**config.mk**
```make
export PLATFORM = ihp-sg13g2
export DESIGN_NAME = cpu_record_extractor
export DESIGN_NICKNAME = d
export VERILOG_FILES = /design/src/rtl/cpu_record_extractor_pkg.sv /design/src/rtl/cpu_record_fifo.sv /design/src/rtl/cpu_record_extractor.sv
export SDC_FILE = /design/constraint.sdc
export NUM_CORES = 1
export LEC_CHECK = 0
export BUFFER_PORTS_ARGS = -buffer_cell sg13g2_buf_2
export CORE_MARGIN = 25
export CORE_UTILIZATION = 45
export CTS_BUF_LIST = sg13g2_buf_4
export CTS_CLUSTER_DIAMETER = 100
export DETAILED_ROUTE_END_ITERATION = 12
export SLEW_MARGIN = 10
export SYNTH_ARGS = -nofsm -noshare
export SYNTH_HDL_FRONTEND = slang
export SYNTH_HIERARCHICAL = 1
export SYNTH_SLANG_ARGS = --single-unit
```
**constraint.sdc**
```tcl
create_clock -name clk -period 3.15 [get_ports clk]
set_input_delay 0.1575 -clock clk [delete_from_list [all_inputs] [get_ports clk]]
set_output_delay 0.1575 -clock clk [all_outputs]
set_load 0.02 [all_outputs]
```
**src/rtl/cpu_record_extractor_pkg.sv**
```systemverilog
// Shared definitions for the CPU-trace record extractor: ASCII tokens,
// field widths, record type codes, field FSM states and char helpers.
package cpu_record_extractor_pkg;

  localparam int TIME_W = 14;
  localparam int WORD_W = 32;

  localparam logic [7:0] CH_CARET  = 8'h5e;  // '^'
  localparam logic [7:0] CH_AT     = 8'h40;  // '@'
  localparam logic [7:0] CH_COLON  = 8'h3a;  // ':'
  localparam logic [7:0] CH_DOLLAR = 8'h24;  // '$'
  localparam logic [7:0] CH_STAR   = 8'h2a;  // '*'
  localparam logic [7:0] CH_LT     = 8'h3c;  // '<'
  localparam logic [7:0] CH_EQ     = 8'h3d;  // '='
  localparam logic [7:0] CH_HASH   = 8'h23;  // '#'
  localparam logic [7:0] CH_SPACE  = 8'h20;  // ' '

  localparam logic [1:0] TYPE_NONE = 2'd0;
  localparam logic [1:0] TYPE_GRF  = 2'd1;
  localparam logic [1:0] TYPE_MEM  = 2'd2;

  typedef enum logic [2:0] {
    ST_IDLE  = 3'd0,
    ST_TIME  = 3'd1,
    ST_PC    = 3'd2,
    ST_SEL   = 3'd3,
    ST_DST   = 3'd4,
    ST_ARROW = 3'd5,
    ST_DATA  = 3'd6,
    ST_DONE  = 3'd7
  } fsm_state_e;

  // One committed line; field order matches {type,time,pc,dst,data}.
  typedef struct packed {
    logic [1:0]        rtype;
    logic [TIME_W-1:0] rtime;
    logic [WORD_W-1:0] pc;
    logic [WORD_W-1:0] dst;
    logic [WORD_W-1:0] data;
  } record_t;

  localparam int REC_W = $bits(record_t);

  function automatic logic is_dec(input logic [7:0] c);
    return (c >= 8'h30) && (c <= 8'h39);
  endfunction

  // Lower-case hex only; 'A'-'F' are not digits.
  function automatic logic is_hex(input logic [7:0] c);
    return is_dec(c) || ((c >= 8'h61) && (c <= 8'h66));
  endfunction

  function automatic logic [3:0] hex_val(input logic [7:0] c);
    return is_dec(c) ? c[3:0] : (c[3:0] + 4'd9);
  endfunction

  // acc*10 + digit, truncated to TIME_W bits.
  function automatic logic [TIME_W-1:0] dec_acc(input logic [TIME_W-1:0] acc,
                                                input logic [7:0]        c);
    return (acc << 3) + (acc << 1) + {{(TIME_W-4){1'b0}}, c[3:0]};
  endfunction

endpackage

```
**src/rtl/cpu_record_fifo.sv**
```systemverilog
// Small synchronous record FIFO. The head entry is kept in its own register
// so the outputs are registered and hold the last popped record when empty.
module cpu_record_fifo #(
  parameter int DEPTH = 2,
  parameter int WIDTH = 112
) (
  input  logic                       clk,
  input  logic                       reset_n,
  input  logic                       push_i,
  input  logic [WIDTH-1:0]           push_data_i,
  input  logic                       pop_i,
  output logic                       full_o,
  output logic                       empty_o,
  output logic [$clog2(DEPTH):0]     count_o,
  output logic [WIDTH-1:0]           head_o
);

  localparam int PTR_W = $clog2(DEPTH);
  localparam int CNT_W = PTR_W + 1;

  logic [WIDTH-1:0] mem_q [DEPTH];
  logic [PTR_W-1:0] wr_ptr_q;
  logic [PTR_W-1:0] rd_ptr_q;
  logic [CNT_W-1:0] count_q;
  logic [WIDTH-1:0] head_q;
  logic             do_pop;
  logic             do_push;

  // Pop needs data; push is refused only when full and nothing leaves.
  always_comb begin
    do_pop  = pop_i && (count_q != '0);
    do_push = push_i && ((count_q != CNT_W'(DEPTH)) || do_pop);
  end

  // Storage, pointers, occupancy and the registered head entry.
  always_ff @(posedge clk or negedge reset_n) begin
    if (!reset_n) begin
      for (int i = 0; i < DEPTH; i++) mem_q[i] <= '0;
      wr_ptr_q <= '0;
      rd_ptr_q <= '0;
      count_q  <= '0;
      head_q   <= '0;
    end else begin
      if (do_push) begin
        mem_q[wr_ptr_q] <= push_data_i;
        wr_ptr_q        <= wr_ptr_q + PTR_W'(1);
      end
      if (do_pop) rd_ptr_q <= rd_ptr_q + PTR_W'(1);
      count_q <= count_q + CNT_W'(do_push) - CNT_W'(do_pop);
      if (do_pop) begin
        if (count_q > CNT_W'(1)) head_q <= mem_q[rd_ptr_q + PTR_W'(1)];
        else if (do_push)        head_q <= push_data_i;
      end else if (do_push && (count_q == '0)) begin
        head_q <= push_data_i;
      end
    end
  end

  assign full_o  = (count_q == CNT_W'(DEPTH));
  assign empty_o = (count_q == '0);
  assign count_o = count_q;
  assign head_o  = head_q;

endmodule

```
**src/rtl/cpu_record_extractor.sv**
```systemverilog
// Parses the CPU-trace char stream into binary records and queues the lines
// the format checker accepts. Handshake: the head record transfers on a
// rising edge where rec_valid_o && rec_ready_i; rec_* stay stable while
// rec_valid_o is high and rec_ready_i is low.
module cpu_record_extractor
  import cpu_record_extractor_pkg::*;
#(
  parameter int DEPTH  = 2,
  parameter int DROP_W = 8
) (
  input  logic                    clk,
  input  logic                    reset_n,
  input  logic [7:0]              char_i,
  input  logic [1:0]              format_type_i,
  input  logic                    rec_ready_i,
  output logic                    rec_valid_o,
  output logic [1:0]              rec_type_o,
  output logic [TIME_W-1:0]       rec_time_o,
  output logic [WORD_W-1:0]       rec_pc_o,
  output logic [WORD_W-1:0]       rec_dst_o,
  output logic [WORD_W-1:0]       rec_data_o,
  output logic [DROP_W-1:0]       drop_cnt_o,
  output fsm_state_e              state_o,
  output logic [$clog2(DEPTH):0]  fifo_count_o
);

  fsm_state_e        state_q;
  logic              kind_mem_q;
  logic              data_seen_q;
  logic [TIME_W-1:0] time_q;
  logic [WORD_W-1:0] pc_q;
  logic [WORD_W-1:0] dst_q;
  logic [WORD_W-1:0] data_q;
  logic [DROP_W-1:0] drop_cnt_q;
  logic [DROP_W-1:0] drop_cnt_d;

  logic              commit;
  logic              pop;
  logic              push_ok;
  logic              fifo_full;
  logic              fifo_empty;
  record_t           push_rec;
  record_t           head_rec;

  // Field FSM: '^' restarts from anywhere, any unexpected char falls to IDLE.
  always_ff @(posedge clk or negedge reset_n) begin
    if (!reset_n) begin
      state_q     <= ST_IDLE;
      kind_mem_q  <= 1'b0;
      data_seen_q <= 1'b0;
      time_q      <= '0;
      pc_q        <= '0;
      dst_q       <= '0;
      data_q      <= '0;
    end else if (char_i == CH_CARET) begin
      state_q     <= ST_TIME;
      kind_mem_q  <= 1'b0;
      data_seen_q <= 1'b0;
      time_q      <= '0;
      pc_q        <= '0;
      dst_q       <= '0;
      data_q      <= '0;
    end else begin
      case (state_q)
        ST_TIME: begin
          if (is_dec(char_i))       time_q  <= dec_acc(time_q, char_i);
          else if (char_i == CH_AT) state_q <= ST_PC;
          else                      state_q <= ST_IDLE;
        end
        ST_PC: begin
          if (is_hex(char_i))          pc_q    <= {pc_q[WORD_W-5:0], hex_val(char_i)};
          else if (char_i == CH_COLON) state_q <= ST_PC == ST_PC ? ST_SEL : ST_IDLE;
          else                         state_q <= ST_IDLE;
        end
        ST_SEL: begin
          if (char_i == CH_SPACE) begin
            state_q <= ST_SEL;
          end else if (char_i == CH_DOLLAR) begin
            state_q    <= ST_DST;
            kind_mem_q <= 1'b0;
          end else if (char_i == CH_STAR) begin
            state_q    <= ST_DST;
            kind_mem_q <= 1'b1;
          end else begin
            state_q <= ST_IDLE;
          end
        end
        ST_DST: begin
          if (kind_mem_q && is_hex(char_i))
            dst_q <= {dst_q[WORD_W-5:0], hex_val(char_i)};
          else if (!kind_mem_q && is_dec(char_i))
            dst_q <= {{(WORD_W-TIME_W){1'b0}}, dec_acc(dst_q[TIME_W-1:0], char_i)};
          else if (char_i == CH_LT)
            state_q <= ST_ARROW;
          else if (char_i != CH_SPACE)
            state_q <= ST_IDLE;
        end
        ST_ARROW: begin
          state_q <= (char_i == CH_EQ) ? ST_DATA : ST_IDLE;
        end
        ST_DATA: begin
          if (is_hex(char_i)) begin
            data_q      <= {data_q[WORD_W-5:0], hex_val(char_i)};
            data_seen_q <= 1'b1;
          end else if (char_i == CH_HASH) begin
            state_q <= ST_DONE;
          end else if (!(char_i == CH_SPACE && !data_seen_q)) begin
            state_q <= ST_IDLE;
          end
        end
        default: state_q <= ST_IDLE;
      endcase
    end
  end

  // Commit uses the pre-edge accumulators; a pop frees room on the same edge.
  always_comb begin
    commit         = (state_q == ST_DONE) && (format_type_i != TYPE_NONE);
    pop            = rec_valid_o && rec_ready_i;
    push_ok        = commit && (!fifo_full || pop);
    push_rec.rtype = format_type_i;
    push_rec.rtime = time_q;
    push_rec.pc    = pc_q;
    push_rec.dst   = dst_q;
    push_rec.data  = data_q;
    drop_cnt_d     = drop_cnt_q;
    if (commit && !push_ok && (drop_cnt_q != '1)) drop_cnt_d = drop_cnt_q + DROP_W'(1);
  end

  // Saturating count of records lost to a full FIFO.
  always_ff @(posedge clk or negedge reset_n) begin
    if (!reset_n) drop_cnt_q <= '0;
    else          drop_cnt_q <= drop_cnt_d;
  end

  cpu_record_fifo #(
    .DEPTH (DEPTH),
    .WIDTH (REC_W)
  ) u_fifo (
    .clk         (clk),
    .reset_n     (reset_n),
    .push_i      (push_ok),
    .push_data_i (push_rec),
    .pop_i       (pop),
    .full_o      (fifo_full),
    .empty_o     (fifo_empty),
    .count_o     (fifo_count_o),
    .head_o      (head_rec)
  );

  assign rec_valid_o = !fifo_empty;
  assign rec_type_o  = head_rec.rtype;
  assign rec_time_o  = head_rec.rtime;
  assign rec_pc_o    = head_rec.pc;
  assign rec_dst_o   = head_rec.dst;
  assign rec_data_o  = head_rec.data;
  assign drop_cnt_o  = drop_cnt_q;
  assign state_o     = state_q;

endmodule
```
**ihp-sg13g2_excerpts/config.mk**
```make
# Excerpt of ihp-sg13g2/config.mk
# The design's config.mk overrides what is set with ?=.
export DONT_USE_CELLS += \
sg13g2_lgcp_1 \
sg13g2_sighold \
sg13g2_slgcp_1 \
sg13g2_dfrbp_2
export IO_PLACER_V ?= Metal2
export IO_PLACER_H ?= Metal3
export CORE_MARGIN ?= 17.5
export PLACE_DENSITY ?= 0.65
export MIN_ROUTING_LAYER    ?= Metal2
export MAX_ROUTING_LAYER    ?= Metal5
```
**ihp-sg13g2_excerpts/tech.lef**
```lef
# Excerpt of ihp-sg13g2/lef/sg13g2_tech.lef
LAYER Metal2
  TYPE ROUTING ;
  DIRECTION VERTICAL ;
  PITCH 0.48 ;
  WIDTH 0.20 ;
END Metal2
LAYER Metal3
  TYPE ROUTING ;
  DIRECTION HORIZONTAL ;
  PITCH 0.42 ;
  WIDTH 0.20 ;
END Metal3
LAYER Metal4
  TYPE ROUTING ;
  DIRECTION VERTICAL ;
  PITCH 0.48 ;
  WIDTH 0.20 ;
END Metal4
LAYER Metal5
  TYPE ROUTING ;
  DIRECTION HORIZONTAL ;
  PITCH 0.42 ;
  WIDTH 0.20 ;
END Metal5
# Excerpt of ihp-sg13g2/lef/sg13g2_stdcell.lef
SITE CoreSite
  CLASS CORE ;
  SIZE 0.48 BY 3.78 ;
END CoreSite
```
**ihp-sg13g2_excerpts/setRC.tcl**
```tcl
# Excerpt of ihp-sg13g2/setRC.tcl
# kohm/um and pF/um, for estimates until the routed wires are extracted.
set_layer_rc -layer Metal2 -resistance 2.53519E-03 -capacitance 1.69121E-04
set_layer_rc -layer Metal3 -resistance 1.54329E-03 -capacitance 1.82832E-04
set_layer_rc -layer Metal4 -resistance 6.31424E-04 -capacitance 1.66454E-04
set_layer_rc -layer Metal5 -resistance 6.84051E-04 -capacitance 8.57431E-05
set_wire_rc -signal -resistance 2.07259E-03 -capacitance 1.73072E-04
set_wire_rc -clock -resistance 2.48603E-03 -capacitance 1.44812E-04
```
**ihp-sg13g2_excerpts/cells.lib**
```liberty
/* Excerpt of the cell library that the flow read, with its values unchanged. Cells: for some kinds
   of gate, the type with the most total area after synthesis (run 1). It also covers part of the
   worst setup path after synthesis (run 1). Some of that path's arcs have their delay table, with
   only the index points near the path's slews and loads. Of an arc's conditions, only those that
   set its delay on the path are kept. Everything else is left out. */
/* ihp-sg13g2/lib/sg13g2_stdcell_typ_1p20V_25C.lib */
library (sg13g2_stdcell_typ_1p20V_25C) {
  delay_model : table_lookup;
  capacitive_load_unit (1,pf);
  leakage_power_unit : "1pW";
  time_unit : "1ns";
  voltage_unit : "1V";
  nom_temperature : 25;
  nom_voltage : 1.2;
  operating_conditions (sg13g2_stdcell_typ_1p20V_25C) {
    process : 1;
    temperature : 25;
    voltage : 1.2;
  }
  lu_table_template (TIMING_DELAY_7x7ds1) {
    variable_1 : input_net_transition;
    variable_2 : total_output_net_capacitance;
  }
  cell (sg13g2_a221oi_1) {
    area : 14.5152;
    pin (Y) {
      direction : "output";
      function : "!((A1*A2)+(B1*B2)+C1)";
      timing () {
        related_pin : "C1";
        timing_sense : negative_unate;
        timing_type : combinational;
        when : "(!A1 * !A2 * B1 * !B2)";
        cell_fall (TIMING_DELAY_7x7ds1) {
          index_1 ("0.0186, 0.0966");
          index_2 ("0.001, 0.0234");
          values ( \
            "0.0251661, 0.0766591", \
            "0.0502462, 0.123242" \
          );
        }
      }
    }
    pin (A1) {
      direction : "input";
      capacitance : 0.00296655;
      rise_capacitance : 0.00294125;
      fall_capacitance : 0.00299185;
    }
    pin (A2) {
      direction : "input";
      capacitance : 0.00300247;
      rise_capacitance : 0.00305076;
      fall_capacitance : 0.00295419;
    }
    pin (B1) {
      direction : "input";
      capacitance : 0.00292453;
      rise_capacitance : 0.00291621;
      fall_capacitance : 0.00293285;
    }
    pin (B2) {
      direction : "input";
      capacitance : 0.00302059;
      rise_capacitance : 0.00308525;
      fall_capacitance : 0.00295594;
    }
    pin (C1) {
      direction : "input";
      capacitance : 0.0028559;
      rise_capacitance : 0.00293337;
      fall_capacitance : 0.00277843;
    }
  }
  cell (sg13g2_dfrbpq_1) {
    area : 48.9888;
    cell_leakage_power : 510.516;
    pin (Q) {
      direction : "output";
      function : "IQ";
      timing () {
        related_pin : "CLK";
        timing_sense : non_unate;
        timing_type : rising_edge;
        cell_rise (TIMING_DELAY_7x7ds1) {
          index_1 ("0.0186, 0.0966, 0.174");
          index_2 ("0.001, 0.0234");
          values ( \
            "0.156312, 0.221556", \
            "0.193883, 0.259702", \
            "0.219552, 0.28525" \
          );
        }
      }
    }
    pin (CLK) {
      direction : "input";
      capacitance : 0.00276968;
      rise_capacitance : 0.00296935;
      fall_capacitance : 0.00253673;
    }
    pin (D) {
      direction : "input";
      capacitance : 0.00141962;
      rise_capacitance : 0.00140953;
      fall_capacitance : 0.00142972;
    }
    pin (RESET_B) {
      direction : "input";
      capacitance : 0.00508666;
      rise_capacitance : 0.00509659;
      fall_capacitance : 0.00507838;
    }
    ff (IQ,IQN) {
      clear : "RESET_B'";
      clocked_on : "CLK";
      next_state : "D";
    }
  }
  cell (sg13g2_mux2_1) {
    area : 18.144;
    cell_leakage_power : 246.339;
    pin (X) {
      direction : "output";
      function : "(!S*A0)+(S*A1)";
    }
    pin (A0) {
      direction : "input";
      capacitance : 0.00278055;
      rise_capacitance : 0.00282301;
      fall_capacitance : 0.00273808;
    }
    pin (A1) {
      direction : "input";
      capacitance : 0.00288461;
      rise_capacitance : 0.0029269;
      fall_capacitance : 0.00284232;
    }
    pin (S) {
      direction : "input";
      capacitance : 0.00505031;
      rise_capacitance : 0.00509659;
      fall_capacitance : 0.00500403;
    }
  }
  cell (sg13g2_nand2_1) {
    area : 7.2576;
    cell_leakage_power : 81.2456;
    pin (Y) {
      direction : "output";
      function : "!(A*B)";
    }
    pin (A) {
      direction : "input";
      capacitance : 0.00288593;
      rise_capacitance : 0.00292764;
      fall_capacitance : 0.00284422;
    }
    pin (B) {
      direction : "input";
      capacitance : 0.00297812;
      rise_capacitance : 0.00309603;
      fall_capacitance : 0.0028602;
    }
  }
  cell (sg13g2_nand3b_1) {
    area : 12.7008;
    pin (Y) {
      direction : "output";
      function : "!(!A_N*B*C)";
      timing () {
        related_pin : "A_N";
        timing_sense : positive_unate;
        timing_type : combinational;
        cell_rise (TIMING_DELAY_7x7ds1) {
          index_1 ("0.0186, 0.0966");
          index_2 ("0.001, 0.0234");
          values ( \
            "0.0549079, 0.1195", \
            "0.088347, 0.153572" \
          );
        }
      }
    }
    pin (A_N) {
      direction : "input";
      capacitance : 0.00222256;
      rise_capacitance : 0.00225252;
      fall_capacitance : 0.00219259;
    }
    pin (B) {
      direction : "input";
      capacitance : 0.00297309;
      rise_capacitance : 0.00307879;
      fall_capacitance : 0.00286738;
    }
    pin (C) {
      direction : "input";
      capacitance : 0.00298984;
      rise_capacitance : 0.00311115;
      fall_capacitance : 0.00286853;
    }
  }
  cell (sg13g2_nor4_1) {
    area : 10.8864;
    pin (Y) {
      direction : "output";
      function : "!(A+B+C+D)";
      timing () {
        related_pin : "C";
        timing_sense : negative_unate;
        timing_type : combinational;
        cell_rise (TIMING_DELAY_7x7ds1) {
          index_1 ("0.0186, 0.0966, 0.174");
          index_2 ("0.001, 0.0234, 0.039");
          values ( \
            "0.0976314, 0.364548, 0.54786", \
            "0.121566, 0.390387, 0.574334", \
            "0.138547, 0.414868, 0.598958" \
          );
        }
      }
    }
    pin (A) {
      direction : "input";
      capacitance : 0.00298675;
      rise_capacitance : 0.0029524;
      fall_capacitance : 0.00302109;
    }
    pin (B) {
      direction : "input";
      capacitance : 0.003003;
      rise_capacitance : 0.00299387;
      fall_capacitance : 0.00301212;
    }
    pin (C) {
      direction : "input";
      capacitance : 0.00297233;
      rise_capacitance : 0.00298617;
      fall_capacitance : 0.00295848;
    }
    pin (D) {
      direction : "input";
      capacitance : 0.00283259;
      rise_capacitance : 0.00292446;
      fall_capacitance : 0.00274073;
    }
  }
  cell (sg13g2_o21ai_1) {
    area : 9.072;
    cell_leakage_power : 126.64;
    pin (Y) {
      direction : "output";
      function : "!((A1+A2)*B1)";
      timing () {
        related_pin : "A2";
        timing_sense : negative_unate;
        timing_type : combinational;
        cell_rise (TIMING_DELAY_7x7ds1) {
          index_1 ("0.0186, 0.0966, 0.174");
          index_2 ("0.001, 0.0234");
          values ( \
            "0.0584838, 0.216364", \
            "0.0878974, 0.251992", \
            "0.108542, 0.286795" \
          );
        }
      }
    }
    pin (A1) {
      direction : "input";
      capacitance : 0.00337155;
      rise_capacitance : 0.00346418;
      fall_capacitance : 0.00327892;
    }
    pin (A2) {
      direction : "input";
      capacitance : 0.0033406;
      rise_capacitance : 0.00352754;
      fall_capacitance : 0.00315366;
    }
    pin (B1) {
      direction : "input";
      capacitance : 0.00320963;
      rise_capacitance : 0.00329962;
      fall_capacitance : 0.00311964;
    }
  }
  cell (sg13g2_xnor2_1) {
    area : 14.5152;
    pin (Y) {
      direction : "output";
      function : "!(A^B)";
      timing () {
        related_pin : "A";
        timing_sense : positive_unate;
        timing_type : combinational;
        when : "B";
        cell_fall (TIMING_DELAY_7x7ds1) {
          index_1 ("0.0966, 0.174");
          index_2 ("0.001, 0.0234, 0.039");
          values ( \
            "0.106734, 0.203694, 0.26812", \
            "0.130174, 0.227612, 0.291968" \
          );
        }
      }
    }
    pin (A) {
      direction : "input";
      capacitance : 0.00562179;
      rise_capacitance : 0.00565498;
      fall_capacitance : 0.0055886;
    }
    pin (B) {
      direction : "input";
      capacitance : 0.00508831;
      rise_capacitance : 0.00510961;
      fall_capacitance : 0.00506701;
    }
  }
}
```
The excerpt's cells in the synthesized netlist (run 1)
{ "synth_cell_usage": {"columns": ["cell_type", "n", "total_area_um2"], "rows": [
  ["dfrbpq_1", 463, 22681.8],
  ["mux2_1", 342, 6205.2],
  ["nand2_1", 349, 2532.9],
  ["o21ai_1", 177, 1605.7],
  ["xnor2_1", 41, 595.1],
  ["a221oi_1", 13, 188.7],
  ["nor4_1", 6, 65.3],
  ["nand3b_1", 4, 50.8],
  ["types not in the excerpt (25)", 758, 7653.6],
  ["all cells", 2153, 41579.3]
]} }

Worst setup path after synthesis (run 1), arc by arc
No wires, ideal clock.
{ "synth_path_start": {"kind": "reg2reg", "launch_clk_at_ns": 0.0000} }
{ "synth_arcs": {"columns": ["cell_type", "pins", "edge_in_out", "input_slew_ns", "output_load_pF", "cell_delay_ns", "t_out_ns"], "rows": [
  ["dfrbpq_1", "CLK->Q", "rise->rise", 0.0000, 0.0126, 0.1810, 0.1810],
  ["buf_4", "A->X", "rise->rise", 0.0616, 0.0165, 0.1066, 0.2876],
  ["buf_4", "A->X", "rise->rise", 0.0355, 0.0346, 0.1074, 0.3951],
  ["nor2_1", "B->Y", "rise->fall", 0.0515, 0.0030, 0.0364, 0.4314],
  ["nor4_1", "C->Y", "fall->rise", 0.0259, 0.0121, 0.2322, 0.6636],
  ["nor2b_1", "B_N->Y", "rise->rise", 0.2608, 0.0029, 0.1555, 0.8191],
  ["a221oi_1", "C1->Y", "rise->fall", 0.0529, 0.0144, 0.0728, 0.8919],
  ["o21ai_1", "A2->Y", "fall->rise", 0.1544, 0.0126, 0.1940, 1.0859],
  ["nor2b_1", "A->Y", "rise->fall", 0.1727, 0.0032, 0.0638, 1.1498],
  ["o21ai_1", "A2->Y", "fall->rise", 0.0447, 0.0137, 0.1590, 1.3088],
  ["a221oi_1", "A1->Y", "rise->fall", 0.1707, 0.0056, 0.1352, 1.4439],
  ["xnor2_1", "A->Y", "fall->fall", 0.1056, 0.0059, 0.1309, 1.5748],
  ["nor3_1", "C->Y", "fall->rise", 0.0658, 0.0022, 0.0815, 1.6563],
  ["nand3b_1", "A_N->Y", "rise->rise", 0.0756, 0.0014, 0.0805, 1.7368]
]} }
{ "synth_capture": {"arrival_time_ns": 1.7368, "required_time_ns": 3.0303, "path_slack_ns": 1.2935} }

==> results of run 1 <==
==> cell families (layout without fill, tap and decap cells) <==
| kind of cell | count (synthesis) | count (layout) |
|---|---|---|
| compound gates | 391 | 391 |
| xor+xnor | 64 | 64 |
| buf+inv | 260 | 616 |
| flops | 463 | 463 |
| mux | 345 | 345 |
| simple gates | 630 | 630 |
==> cell usage after synthesis, drive strengths merged <==
library cell,instances
nand3,99
or3,4
xor2,23
nor2,60
a221oi,13
or2,10
nor4,6
inv,88
or4,1
nand2b,20
a21o,14
mux2,345
and3,6
xnor2,41
nand2,350
nand4,13
nor2b,19
dfrbpq,463
and2,13
nor3,23
o21ai,177
a22oi,131
buf,172
a21oi,56
and4,2
nand3b,4
==> registers in the layout, summed over array words and instances, names as in the netlist <==
| name | cells |
|---|---|
| time_q | 14 |
| u_fifo/count_o | 2 |
| pc_q | 32 |
| dst_q | 32 |
| u_fifo/wr_ptr_q | 1 |
| u_fifo/rd_ptr_q | 1 |
| u_fifo/head_o | 112 |
| drop_cnt_o | 8 |
| u_fifo/mem_q | 224 |
| state_o | 3 |
| kind_mem_q | 1 |
| data_q | 32 |
| data_seen_q | 1 |
==> critical path, stage by stage, from the launching register on <==
cell and delay (ns):
dfrbpq_1 0.22, buf_1 0.14, buf_1 0.17, xor2_1 0.21, nor3_1 0.13, a21oi_1 0.09, nor3_1 0.24, a22oi_1 0.22
nor3_1 0.17, nand4_1 0.16, a221oi_1 0.17, a221oi_1 0.08, xnor2_1 0.12, o21ai_1 0.08
==> worst max-delay path by stage <==
| stage | endpoint |
|---|---|
| 2_1_floorplan | dst_q[13]$_DFFE_PN0P_ |
| 3_3_place_gp | dst_q[13]$_DFFE_PN0P_ |
| 3_5_place_dp | dst_q[13]$_DFFE_PN0P_ |
| 4_1_cts | time_q[13]$_DFFE_PN0P_ |
| 5_1_grt | time_q[13]$_DFFE_PN0P_ |
| 6_report | time_q[13]$_DFFE_PN0P_ |
==> final cells by class <==
cell class | count | area (um2) | share of cell area (%)
clock inverters | 4 | 47.2 | 0.107
multi-input cells | 1430 | 16200 | 36.7
inverters | 88 | 479 | 1.09
repair buffers | 443 | 3550 | 8.04
flip-flops and latches | 463 | 22700 | 51.4
clock buffers | 81 | 1180 | 2.67
==> power by group through the flow <==
stage,Sequential [W],Clock [W],Combinational [W]
after global routing,0.00790,0.00254,0.000198
final,0.00791,0.00229,0.000179
after global placement,0.00804,0,0.000169
after CTS,0.00791,0.00233,0.000177
after detailed placement,0.00804,0,0.000174
after floorplan,0.00804,0,0.0000551
==> per-stage QoR <==
| stage | util, % | worst slack [ns] | cells | cell area, um2 | power (W) |
|---|---|---|---|---|---|
| 2_1_floorplan | - | 1.29 | 2153 | 41600 | 0.00810 |
| 4_1_cts | 48.1 | 0.890 | 2507 | 44100 | 0.0104 |
| 3_3_place_gp | 46.7 | 0.987 | 2419 | 42800 | 0.00821 |
| 6_report | 48.1 | 0.829 | 2509 | 44100 | 0.0104 |
| 3_5_place_dp | 46.7 | 0.865 | 2419 | 42800 | 0.00821 |
| 5_1_grt | 48.1 | 0.596 | 2509 | 44100 | 0.0106 |
==> layer usage <==
metal   GRT usage, %  vias to the layer above
Metal1             -                     8519
Metal2          18.9                     7845
Metal3          13.3                      259
Metal4        0.0899                        5
Metal5             0                        -
==> flow_summary_export.csv, run 1 <==
group,metric,value,unit
worst_setup_path,r2r_slack,0.83,ns
pwr,power_frac_clock,22.0,%
floorplan,die_area,0.125,mm2
pwr,intPower,0.00891,W
yosys,yosys.area_share.simple,12.2,%
route,vias,16600,
clock_network,cts_buffers,77,
hold_path,hold_start,"char_i[6]",
global_route,antenna_found_initial,1,
yosys,syn_area_per_cell,19.3,um2
timing,drv_slew,0,
timing,drv_fanout,1,
yosys,synth_area_leaders,"dfrbpq_1, mux2_1, nand2_1",
timing,max_freq,431,MHz
clock_network,cts_max_path_buffers,3,
route,top_layer_used,"Metal5",
yosys,synth_top_area_share,54.6,%
yosys,synth_area,0.0416,mm2
status,violations,"max-fanout violations",
clock_network,holdBufCountCts,3,
timing,setup_tns,0,ns
route,drc_errors,0,
yosys,synth.yosys.seq_area_share,54.6,%
route,dr.pass1.iters,4,
route,drtIter0Drc,861,
global_route,grt_max_degree,17,
yosys,synth_comb_area_leader,"multiplexers",
pwr,power_density,235,mW/mm2
placed_design,portBuffers,138,
timing,period_needed,2.32,ns
clock_network,cts_sinks,463,
pwr,p_seq_share,76.3,%
cells_and_area,num_antenna_cells,0,
pwr,pwr-share-comb,1.7,%
timing,relSlewSlack,70.6,%
route,dr_wl_metal4,1420,um
clock_network,cts_setup_buffers,0,
placed_design,dp.final_hpwl,58500,um
timing,tightest_slew,0.738,ns
worst_setup_path,r2r_start,"time_q[2]$_DFFE_PN0P_",
hold_path,hold_path_end,"state_o[0]$_DFFE_PN0P_",
global_route,grt_overflow,0,
worst_setup_path,critPathKind,"reg2reg",
worst_setup_path,worst_setup_path_end_kind,"register",
timing,finalSetupViolCount,0,
clock_network,cts.clk_slew.worst_paths,0.05,ns
worst_setup_path,cp_max_fo,6,
timing,timing.final.crit_share,73.7,%
hold_path,hp-class,"in2reg",
cells_and_area,drive_gt1_share,9.69,%
route,via_per_inst,6.63,
cells_and_area,syn_to_final_growth,6.09,%
worst_setup_path,required,3.52,ns
worst_setup_path,startpoint_type,"register",
yosys,synth_mux_area_share,15.1,%
yosys,yosys_warnings,4,
clock_network,root_buffer,"buf_4",
worst_setup_path,r2r-end,"time_q[13]$_DFFE_PN0P_",
clock_network,cts_tree,"done",
floorplan,initial_core_util,45.3,%
worst_setup_path,critPathArrivalTime,2.69,ns
timing,fin_skew,0.0212,ns
pwr,p_sw_share,14.1,%
worst_setup_path,startpoint,"time_q[2]$_DFFE_PN0P_",
route,postRouteAntennaNets,0,
pwr,p_sw,0.00146,W
floorplan,die_height,354,um
floorplan,core.rowCount,80,
global_route,grt_pass1_wl,121000,um
timing,grt_setup_unrepaired,"false",
cells_and_area,layout_commonest_cell,"dfrbpq_1",
clock_network,clk_latency,0.50,ns
floorplan,core_area,0.0917,mm2
route,routedWlPerCell,30.7,um
yosys,synth_compound_area_share,9.38,%
yosys,synthesis.nets,2166,
flow_run,cap_violations,0,
cells_and_area,fillCellCount,5190,
cells_and_area,fin_nets,2516,
cells_and_area,mostFrequentLayoutCells,"dfrbpq_1, nand2_1, mux2_1, buf_1, o21ai_1",
pwr,peakVddDrop,6.25,mV
worst_setup_path,reg2reg_depth,13,
timing,whs,0.0661,ns
floorplan,fp.dieW,354,um
yosys,ys_ff_latch,463,
clock_network,post_cts_resized,0,
clock_network,cts_htree_levels,4,
global_route,grt_pass1_vias,17600,
route,wl_metal3,36200,um
floorplan,io_pins,139,
global_route,track_usage,7.93,%
route,wl_metal2,39500,um
yosys,synth_xor_area_share,2.23,%
floorplan,tapCellCount,0,
yosys,synth_area_leader_cell,"dfrbpq_1",
placed_design,gp_congestion,0.506,
route,routed_wl,77100,um
yosys,ys_types,33,
yosys,synthCells,2153,
status,status,"finished with violations",
timing,hold_violations,0,
hold_path,whs_path_depth,6,
pwr,p_leak,3210,nW
Note: power is estimated with default switching activity, not from simulation.
==> inputs of run 2 (changes only) <==
ABC_AREA = 1   (was not set)
PLACE_DENSITY = 0.66   (was not set)
clock period = 2.06 ns   (was 3.15 ns; I/O delays follow)
==> run 2 against run 1 <==
The run still ends with max-fanout violations unresolved. Register-to-register slack worse by 0.64 ns. Clock power up 51%. Hold slack better by 0.0070 ns. Utilization up 0.092 points. Via count up 4.0%. First-iteration DRC count up 15%. Synthesized cell count up 12%. Critical endpoint is now u_fifo/mem_q[139]$_DFFE_PN0P_.
==> flow_summary_export.csv, run 2 <==
group,metric,value,unit
cells_and_area,top_register,"u_fifo/mem_q",
global_route,grt_pass1_wl,119000,um
route,dr.pass1.iters,5,
hold_path,hold_path_end,"data_q[3]$_DFFE_PN0P_",
timing,timing.final.crit_share,90.7,%
floorplan,tapCellCount,0,
floorplan,fp.dieW,354,um
worst_setup_path,r2r_start,"u_fifo/count_o[0]$_DFF_PN0_",
clock_network,cts_max_path_buffers,3,
placed_design,portBuffers,138,
status,violations,"max-fanout violations",
clock_network,root_buffer,"buf_4",
worst_setup_path,critPathArrivalTime,2.24,ns
global_route,grt_pass1_vias,17900,
placed_design,gp_congestion,0.513,
cells_and_area,fin_area,0.0443,mm2
clock_network,cts_sinks,463,
global_route,antenna_found_initial,1,
route,vias,17300,
floorplan,die_area,0.126,mm2
timing,fin_skew,0.0286,ns
route,drc_errors,0,
route,routed_wl,76600,um
timing,relSlewSlack,87.1,%
timing,drv_slew,0,
yosys,synthCells,2418,
worst_setup_path,critPathKind,"reg2reg",
pwr,peakVddDrop,10.9,mV
yosys,synthesis.nets,2431,
clock_network,cts_buffers,75,
hold_path,whs_path_depth,4,
worst_setup_path,cp_num_buf_inv,4,
floorplan,core_area,0.0919,mm2
timing,max_freq,535,MHz
flow_run,cap_violations,0,
placed_design,preCtsSetupSlack,0.121,ns
timing,period_needed,1.87,ns
worst_setup_path,worstPathCellList,"nor2_2 -> nor2b_1 -> nor2b_1 -> nor2_1 -> nand2_2 -> or2_2 -> buf_4 -> buf_4 -> buf_2 -> buf_1 -> o21ai_1",
worst_setup_path,cp_max_fo,8,
timing,tightest_slew,0.322,ns
pwr,p_leak,3190,nW
timing,setup_ws,0.191,ns
clock_network,cts_htree_levels,4,
worst_setup_path,reg2reg_depth,11,
yosys,ys_top_cells_by_count,"dfrbpq_1, o21ai_1, nand2_1",
cells_and_area,syn_to_final_growth,6.21,%
yosys,ys.flop_type,"dfrbpq_1",
worst_setup_path,startpoint_type,"register",
status,status,"finished with violations",
route,drtIter0Drc,988,
cells_and_area,drive_gt1_share,13.1,%
yosys,yosys_warnings,4,
yosys,synth_top_area_share,54.4,%
clock_network,cts_tree,"done",
clock_network,cts.clk_slew.worst_paths,0.06,ns
route,via_per_inst,6.15,
clock_network,clk_latency,0.51,ns
yosys,synth_area_leader_cell,"dfrbpq_1",
timing,finalSetupViolCount,0,
worst_setup_path,critPathTopFamily,"simple AND/OR/NAND/NOR gates",
timing,whs,0.0731,ns
floorplan,die_height,354,um
yosys,ys_ff_latch,463,
cells_and_area,largest_reg_flops,224,
clock_network,cts_setup_buffers,0,
worst_setup_path,cp_slowest_cell,"dfrbpq_1",
yosys,synth.yosys.seq_area_share,54.4,%
yosys,syn_area_per_cell,17.2,um2
global_route,track_usage,7.81,%
route,routedWlPerCell,27.2,um
timing,hold_violations,0,
cells_and_area,num_antenna_cells,0,
timing,drv_fanout,1,
cells_and_area,instances_no_fill,2812,
route,postRouteAntennaNets,0,
pwr,power_density,530,mW/mm2
yosys,ys_types,34,
hold_path,hold_start,"char_i[3]",
cells_and_area,mostFrequentLayoutCells,"o21ai_1, dfrbpq_1, nand2_1, buf_1, nand2b_1",
floorplan,initial_core_util,45.4,%
floorplan,io_pins,139,
worst_setup_path,required,2.43,ns
worst_setup_path,path_depth,11,
floorplan,core.rowCount,80,
worst_setup_path,r2r-end,"u_fifo/mem_q[139]$_DFFE_PN0P_",
placed_design,dp_cells,2716,
cells_and_area,fin_nets,2820,
worst_setup_path,worst_setup_path_end_kind,"register",
placed_design,placed_area,0.0429,mm2
global_route,grt_overflow,0,
timing,setup_tns,0,ns
worst_setup_path,r2r_slack,0.19,ns
yosys,synth_area,0.0417,mm2
worst_setup_path,slowest_delay,0.27,ns
global_route,grt_max_degree,17,
hold_path,hp-class,"in2reg",
yosys,synth_area_leaders,"dfrbpq_1, o21ai_1, nand2_1",
placed_design,dp.final_hpwl,58800,um
[run 2: cell types whose count changed in the layout (fill, tap and decap cells not counted), sizes merged, moves of 10 or more]
cell    previous run  this run
a221oi            13         1
nor2              60        50
o21ai            177       463
nand2b            20       234
nand3             99       159
a21oi             56        42
mux2             345       112
a22oi            131         3
nand2            350       400
inv               92       242
[run 2: area by class of cell]
type | instances | area (um2)
fillers | 5289 | 47600
flip-flops and latches | 463 | 22700
multi-input cells | 1574 | 15200
repair buffers | 452 | 3840
inverters | 241 | 1350
clock buffers | 81 | 1180
clock inverters | 1 | 5.44
[run 2: where the power goes]
part           internal (W)  total [W]  switching, W
combinational       0.00259    0.00604       0.00345
sequential           0.0135     0.0140      0.000473
clock               0.00145    0.00345       0.00199
[run 2: timing repair]
item,CTS,global route
setup endpoints to repair,0,8
hold buffers,12,2
hold endpoints to repair,17,5
resized for setup,0,1
[run 2: how the worst max path moves through the flow]
| stage | end | start | slack [ns] |
|---|---|---|---|
| final | u_fifo/mem_q[139]$_DFFE_PN0P_ | u_fifo/count_o[0]$_DFF_PN0_ | 0.19 |
| after global routing | u_fifo/mem_q[99]$_DFFE_PN0P_ | u_fifo/count_o[0]$_DFF_PN0_ | -0.02 |
| after CTS | u_fifo/head_o[53]$_DFFE_PN0P_ | u_fifo/count_o[0]$_DFF_PN0_ | 0.17 |
| after detailed placement | pc_q[12]$_DFFE_PN0P_ | char_i[3] | 0.12 |
| after global placement | pc_q[20]$_DFFE_PN0P_ | char_i[2] | 0.23 |
| after floorplan | u_fifo/head_o[100]$_DFFE_PN0P_ | u_fifo/count_o[0]$_DFF_PN0_ | 0.57 |
[run 2: kinds of logic (layout without fill, tap and decap cells)]
logic type / count (synthesis) / count (layout) / synth area share, %
flops: 463 / 463 / 54.4
simple gates: 886 / 886 / 18.2
buf+inv: 381 / 775 / 9.07
xor+xnor: 57 / 57 / 1.99
compound gates: 519 / 519 / 11.4
mux: 112 / 112 / 4.88
[run 2: metrics by stage]
step                      power, W  utilization [%]
final                       0.0234             48.2
after global routing        0.0245             48.2
after CTS                   0.0236             48.1
after detailed placement    0.0203             46.6
after global placement      0.0201             46.6
after floorplan             0.0183                -
[run 2: layer usage]
| metal | routed length [um] | track usage (%) | part of all wire, % | up-vias |
|---|---|---|---|---|
| Metal1 | - | - | - | 9043 |
| Metal2 | 38800 | 18.0 | 51 | 7940 |
| Metal5 | 31 | 0 | 0.040 | - |
| Metal4 | 1410 | 0.0333 | 1.8 | 2 |
| Metal3 | 36400 | 13.6 | 48 | 305 |
[run 2: tightest hold or removal path, stage by stage]
cell,delay (ns)
buf_2,0.11
xnor2_1,0.19
nor2_1,0.08
a21oi_2,0.04
==> inputs of run 3 (changes only) <==
CTS_BUF_LIST = not set   (was sg13g2_buf_4)
RECOVER_POWER = 100   (was not set)
==> run 3 against run 2 <==
The flow still finishes with violations (max-fanout violations). Via count shrank 0.13%. Worst setup slack worse by 0.015 ns. Fmax shrank 0.80%. Sequential power about the same. Critical path type unchanged.
==> flow_summary_export.csv, run 3 (synthesis gave the netlist of run 2 again) <==
group,metric,value,unit
floorplan,die_height,354,um
timing,grt_setup_unrepaired,"false",
worst_setup_path,critPathKind,"reg2reg",
clock_network,cts.clk_slew.worst_paths,0.02,ns
pwr,p_sw_share,23.5,%
floorplan,io_pins,139,
timing,drv_fanout,1,
timing,finalSetupViolCount,0,
clock_network,clk_latency,0.33,ns
worst_setup_path,worstPathCellList,"nor2_2 -> nor2b_1 -> nor2b_1 -> nor2_1 -> inv_1 -> a22oi_1 -> buf_8 -> buf_2 -> buf_1 -> mux2_1",
floorplan,fp.dieW,354,um
clock_network,cts_setup_buffers,0,
worst_setup_path,cpMostUsedCell,"nor2b_1",
worst_setup_path,required,2.27,ns
route,routedWlPerCell,27.3,um
worst_setup_path,critPathTopFamily,"buffers and inverters",
route,dr.pass1.iters,4,
worst_setup_path,critPathArrivalTime,2.09,ns
global_route,grt_max_degree,17,
clock_network,post_cts_resized,0,
cells_and_area,mostFrequentLayoutCells,"o21ai_1, dfrbpq_1, buf_1, nand2_1, inv_1",
pwr,power_density,612,mW/mm2
clock_network,cts_buffers,75,
worst_setup_path,cp_num_buf_inv,4,
pwr,p_sw,0.00664,W
clock_network,cts_htree_levels,4,
worst_setup_path,path_depth,10,
timing,fin_skew,0.00973,ns
floorplan,core.rowCount,80,
global_route,antenna_found_initial,0,
timing,max_freq,531,MHz
pwr,power_frac_clock,29.9,%
placed_design,dp.final_hpwl,58800,um
hold_path,whs_path_depth,3,
floorplan,die_area,0.126,mm2
pwr,pwr-share-comb,20.5,%
route,via_per_inst,6.17,
route,drc_errors,0,
cells_and_area,largest_reg_flops,224,
flow_run,cap_violations,0,
hold_path,hp-class,"in2reg",
cells_and_area,utilization,50.3,%
status,violations,"max-fanout violations",
placed_design,portBuffers,138,
cells_and_area,fin_nets,2808,
pwr,power.total,0.0283,W
route,drtIter0Drc,948,
cells_and_area,instances_no_fill,2800,
worst_setup_path,cp_max_fo,8,
worst_setup_path,startpoint_type,"register",
worst_setup_path,slowest_delay,0.26,ns
timing,relSlewSlack,87.3,%
timing,tightest_slew,0.319,ns
pwr,peakVddDrop,9.05,mV
floorplan,initial_core_util,45.4,%
worst_setup_path,reg2reg_depth,10,
clock_network,holdBufCountCts,2,
timing,period_needed,1.88,ns
clock_network,root_buffer,"buf_16",
placed_design,gp_congestion,0.513,
cells_and_area,syn_to_final_growth,10.9,%
timing,hold_violations,0,
status,status,"finished with violations",
timing,timing.final.crit_share,91.5,%
global_route,grt_pass1_wl,120000,um
global_route,track_usage,7.82,%
timing,setup_tns,0,ns
clock_network,cts_max_path_buffers,3,
clock_network,cts_tree,"done",
clock_network,cts_sinks,463,
pwr,p_leak,3140,nW
floorplan,tapCellCount,0,
cells_and_area,drive_gt1_share,7.36,%
route,vias,17300,
pwr,intPower,0.0216,W
route,routed_wl,76500,um
placed_design,dp_cells,2716,
pwr,p_seq_share,49.6,%
timing,drv_slew,0,
global_route,grt_pass1_vias,17900,
worst_setup_path,cp_slowest_cell,"dfrbpq_1",
cells_and_area,num_antenna_cells,0,
cells_and_area,top_register,"u_fifo/mem_q",
global_route,grt_overflow,0,
route,postRouteAntennaNets,0,
worst_setup_path,worst_setup_path_end_kind,"register",
floorplan,core_area,0.0919,mm2
## run 3: cell type report
| class | count | area, um2 |
|---|---|---|
| flip-flops and latches | 463 | 22700 |
| multi-input cells | 1574 | 15200 |
| inverters | 241 | 1330 |
| clock inverters | 1 | 5.44 |
| repair buffers | 440 | 3330 |
| fillers | 5128 | 45700 |
| clock buffers | 81 | 3670 |
## run 3: power groups by stage
| stage | Combinational [W] | Clock (W) | Sequential, W |
|---|---|---|---|
| global route | 0.00641 | 0.00882 | 0.0142 |
| finish | 0.00579 | 0.00845 | 0.0140 |
| floorplan | 0.00375 | 0 | 0.0145 |
| global placement | 0.00600 | 0 | 0.0141 |
| CTS | 0.00612 | 0.00851 | 0.0141 |
| detailed placement | 0.00610 | 0 | 0.0142 |
## run 3: worst min-delay path, cell delays in order
cell	delay, ns
buf_2	0.09
inv_1	0.09
o21ai_1	0.08
## run 3: per-layer routing
layer	wire length, um	track usage, %	up-vias
Metal1	-	-	9036
Metal2	38800	18.0	7959
Metal3	36400	13.6	271
Metal4	1270	0.0467	2
Metal5	2	0	-
## run 3: path summary, 6_finish.rpt
| kind | endpoint | from | slack (ns) |
|---|---|---|---|
| max | u_fifo/head_o[53]$_DFFE_PN0P_ | u_fifo/count_o[0]$_DFF_PN0_ | 0.18 |
| min reg2reg | u_fifo/mem_q[131]$_DFFE_PN0P_ | u_fifo/mem_q[131]$_DFFE_PN0P_ | 0.28 |
| min | time_q[0]$_DFFE_PN0P_ | char_i[0] | 0.07 |
| max in group asynchronous | u_fifo/head_o[100]$_DFFE_PN0P_ | reset_n | 0.85 |
| max reg2reg | u_fifo/head_o[53]$_DFFE_PN0P_ | u_fifo/count_o[0]$_DFF_PN0_ | 0.18 |
| min in group asynchronous | u_fifo/head_o[55]$_DFFE_PN0P_ | reset_n | 0.32 |
## run 3: stage by stage
step	setup WS, ns	hold WS (ns)	cell area [um2]
2_1_floorplan	0.570	0.200	41700
3_3_place_gp	0.227	0.275	42900
3_5_place_dp	0.121	0.279	42900
4_1_cts	0.193	0.0350	46600
5_1_grt	0.00806	0.0701	46200
6_report	0.176	0.0706	46200
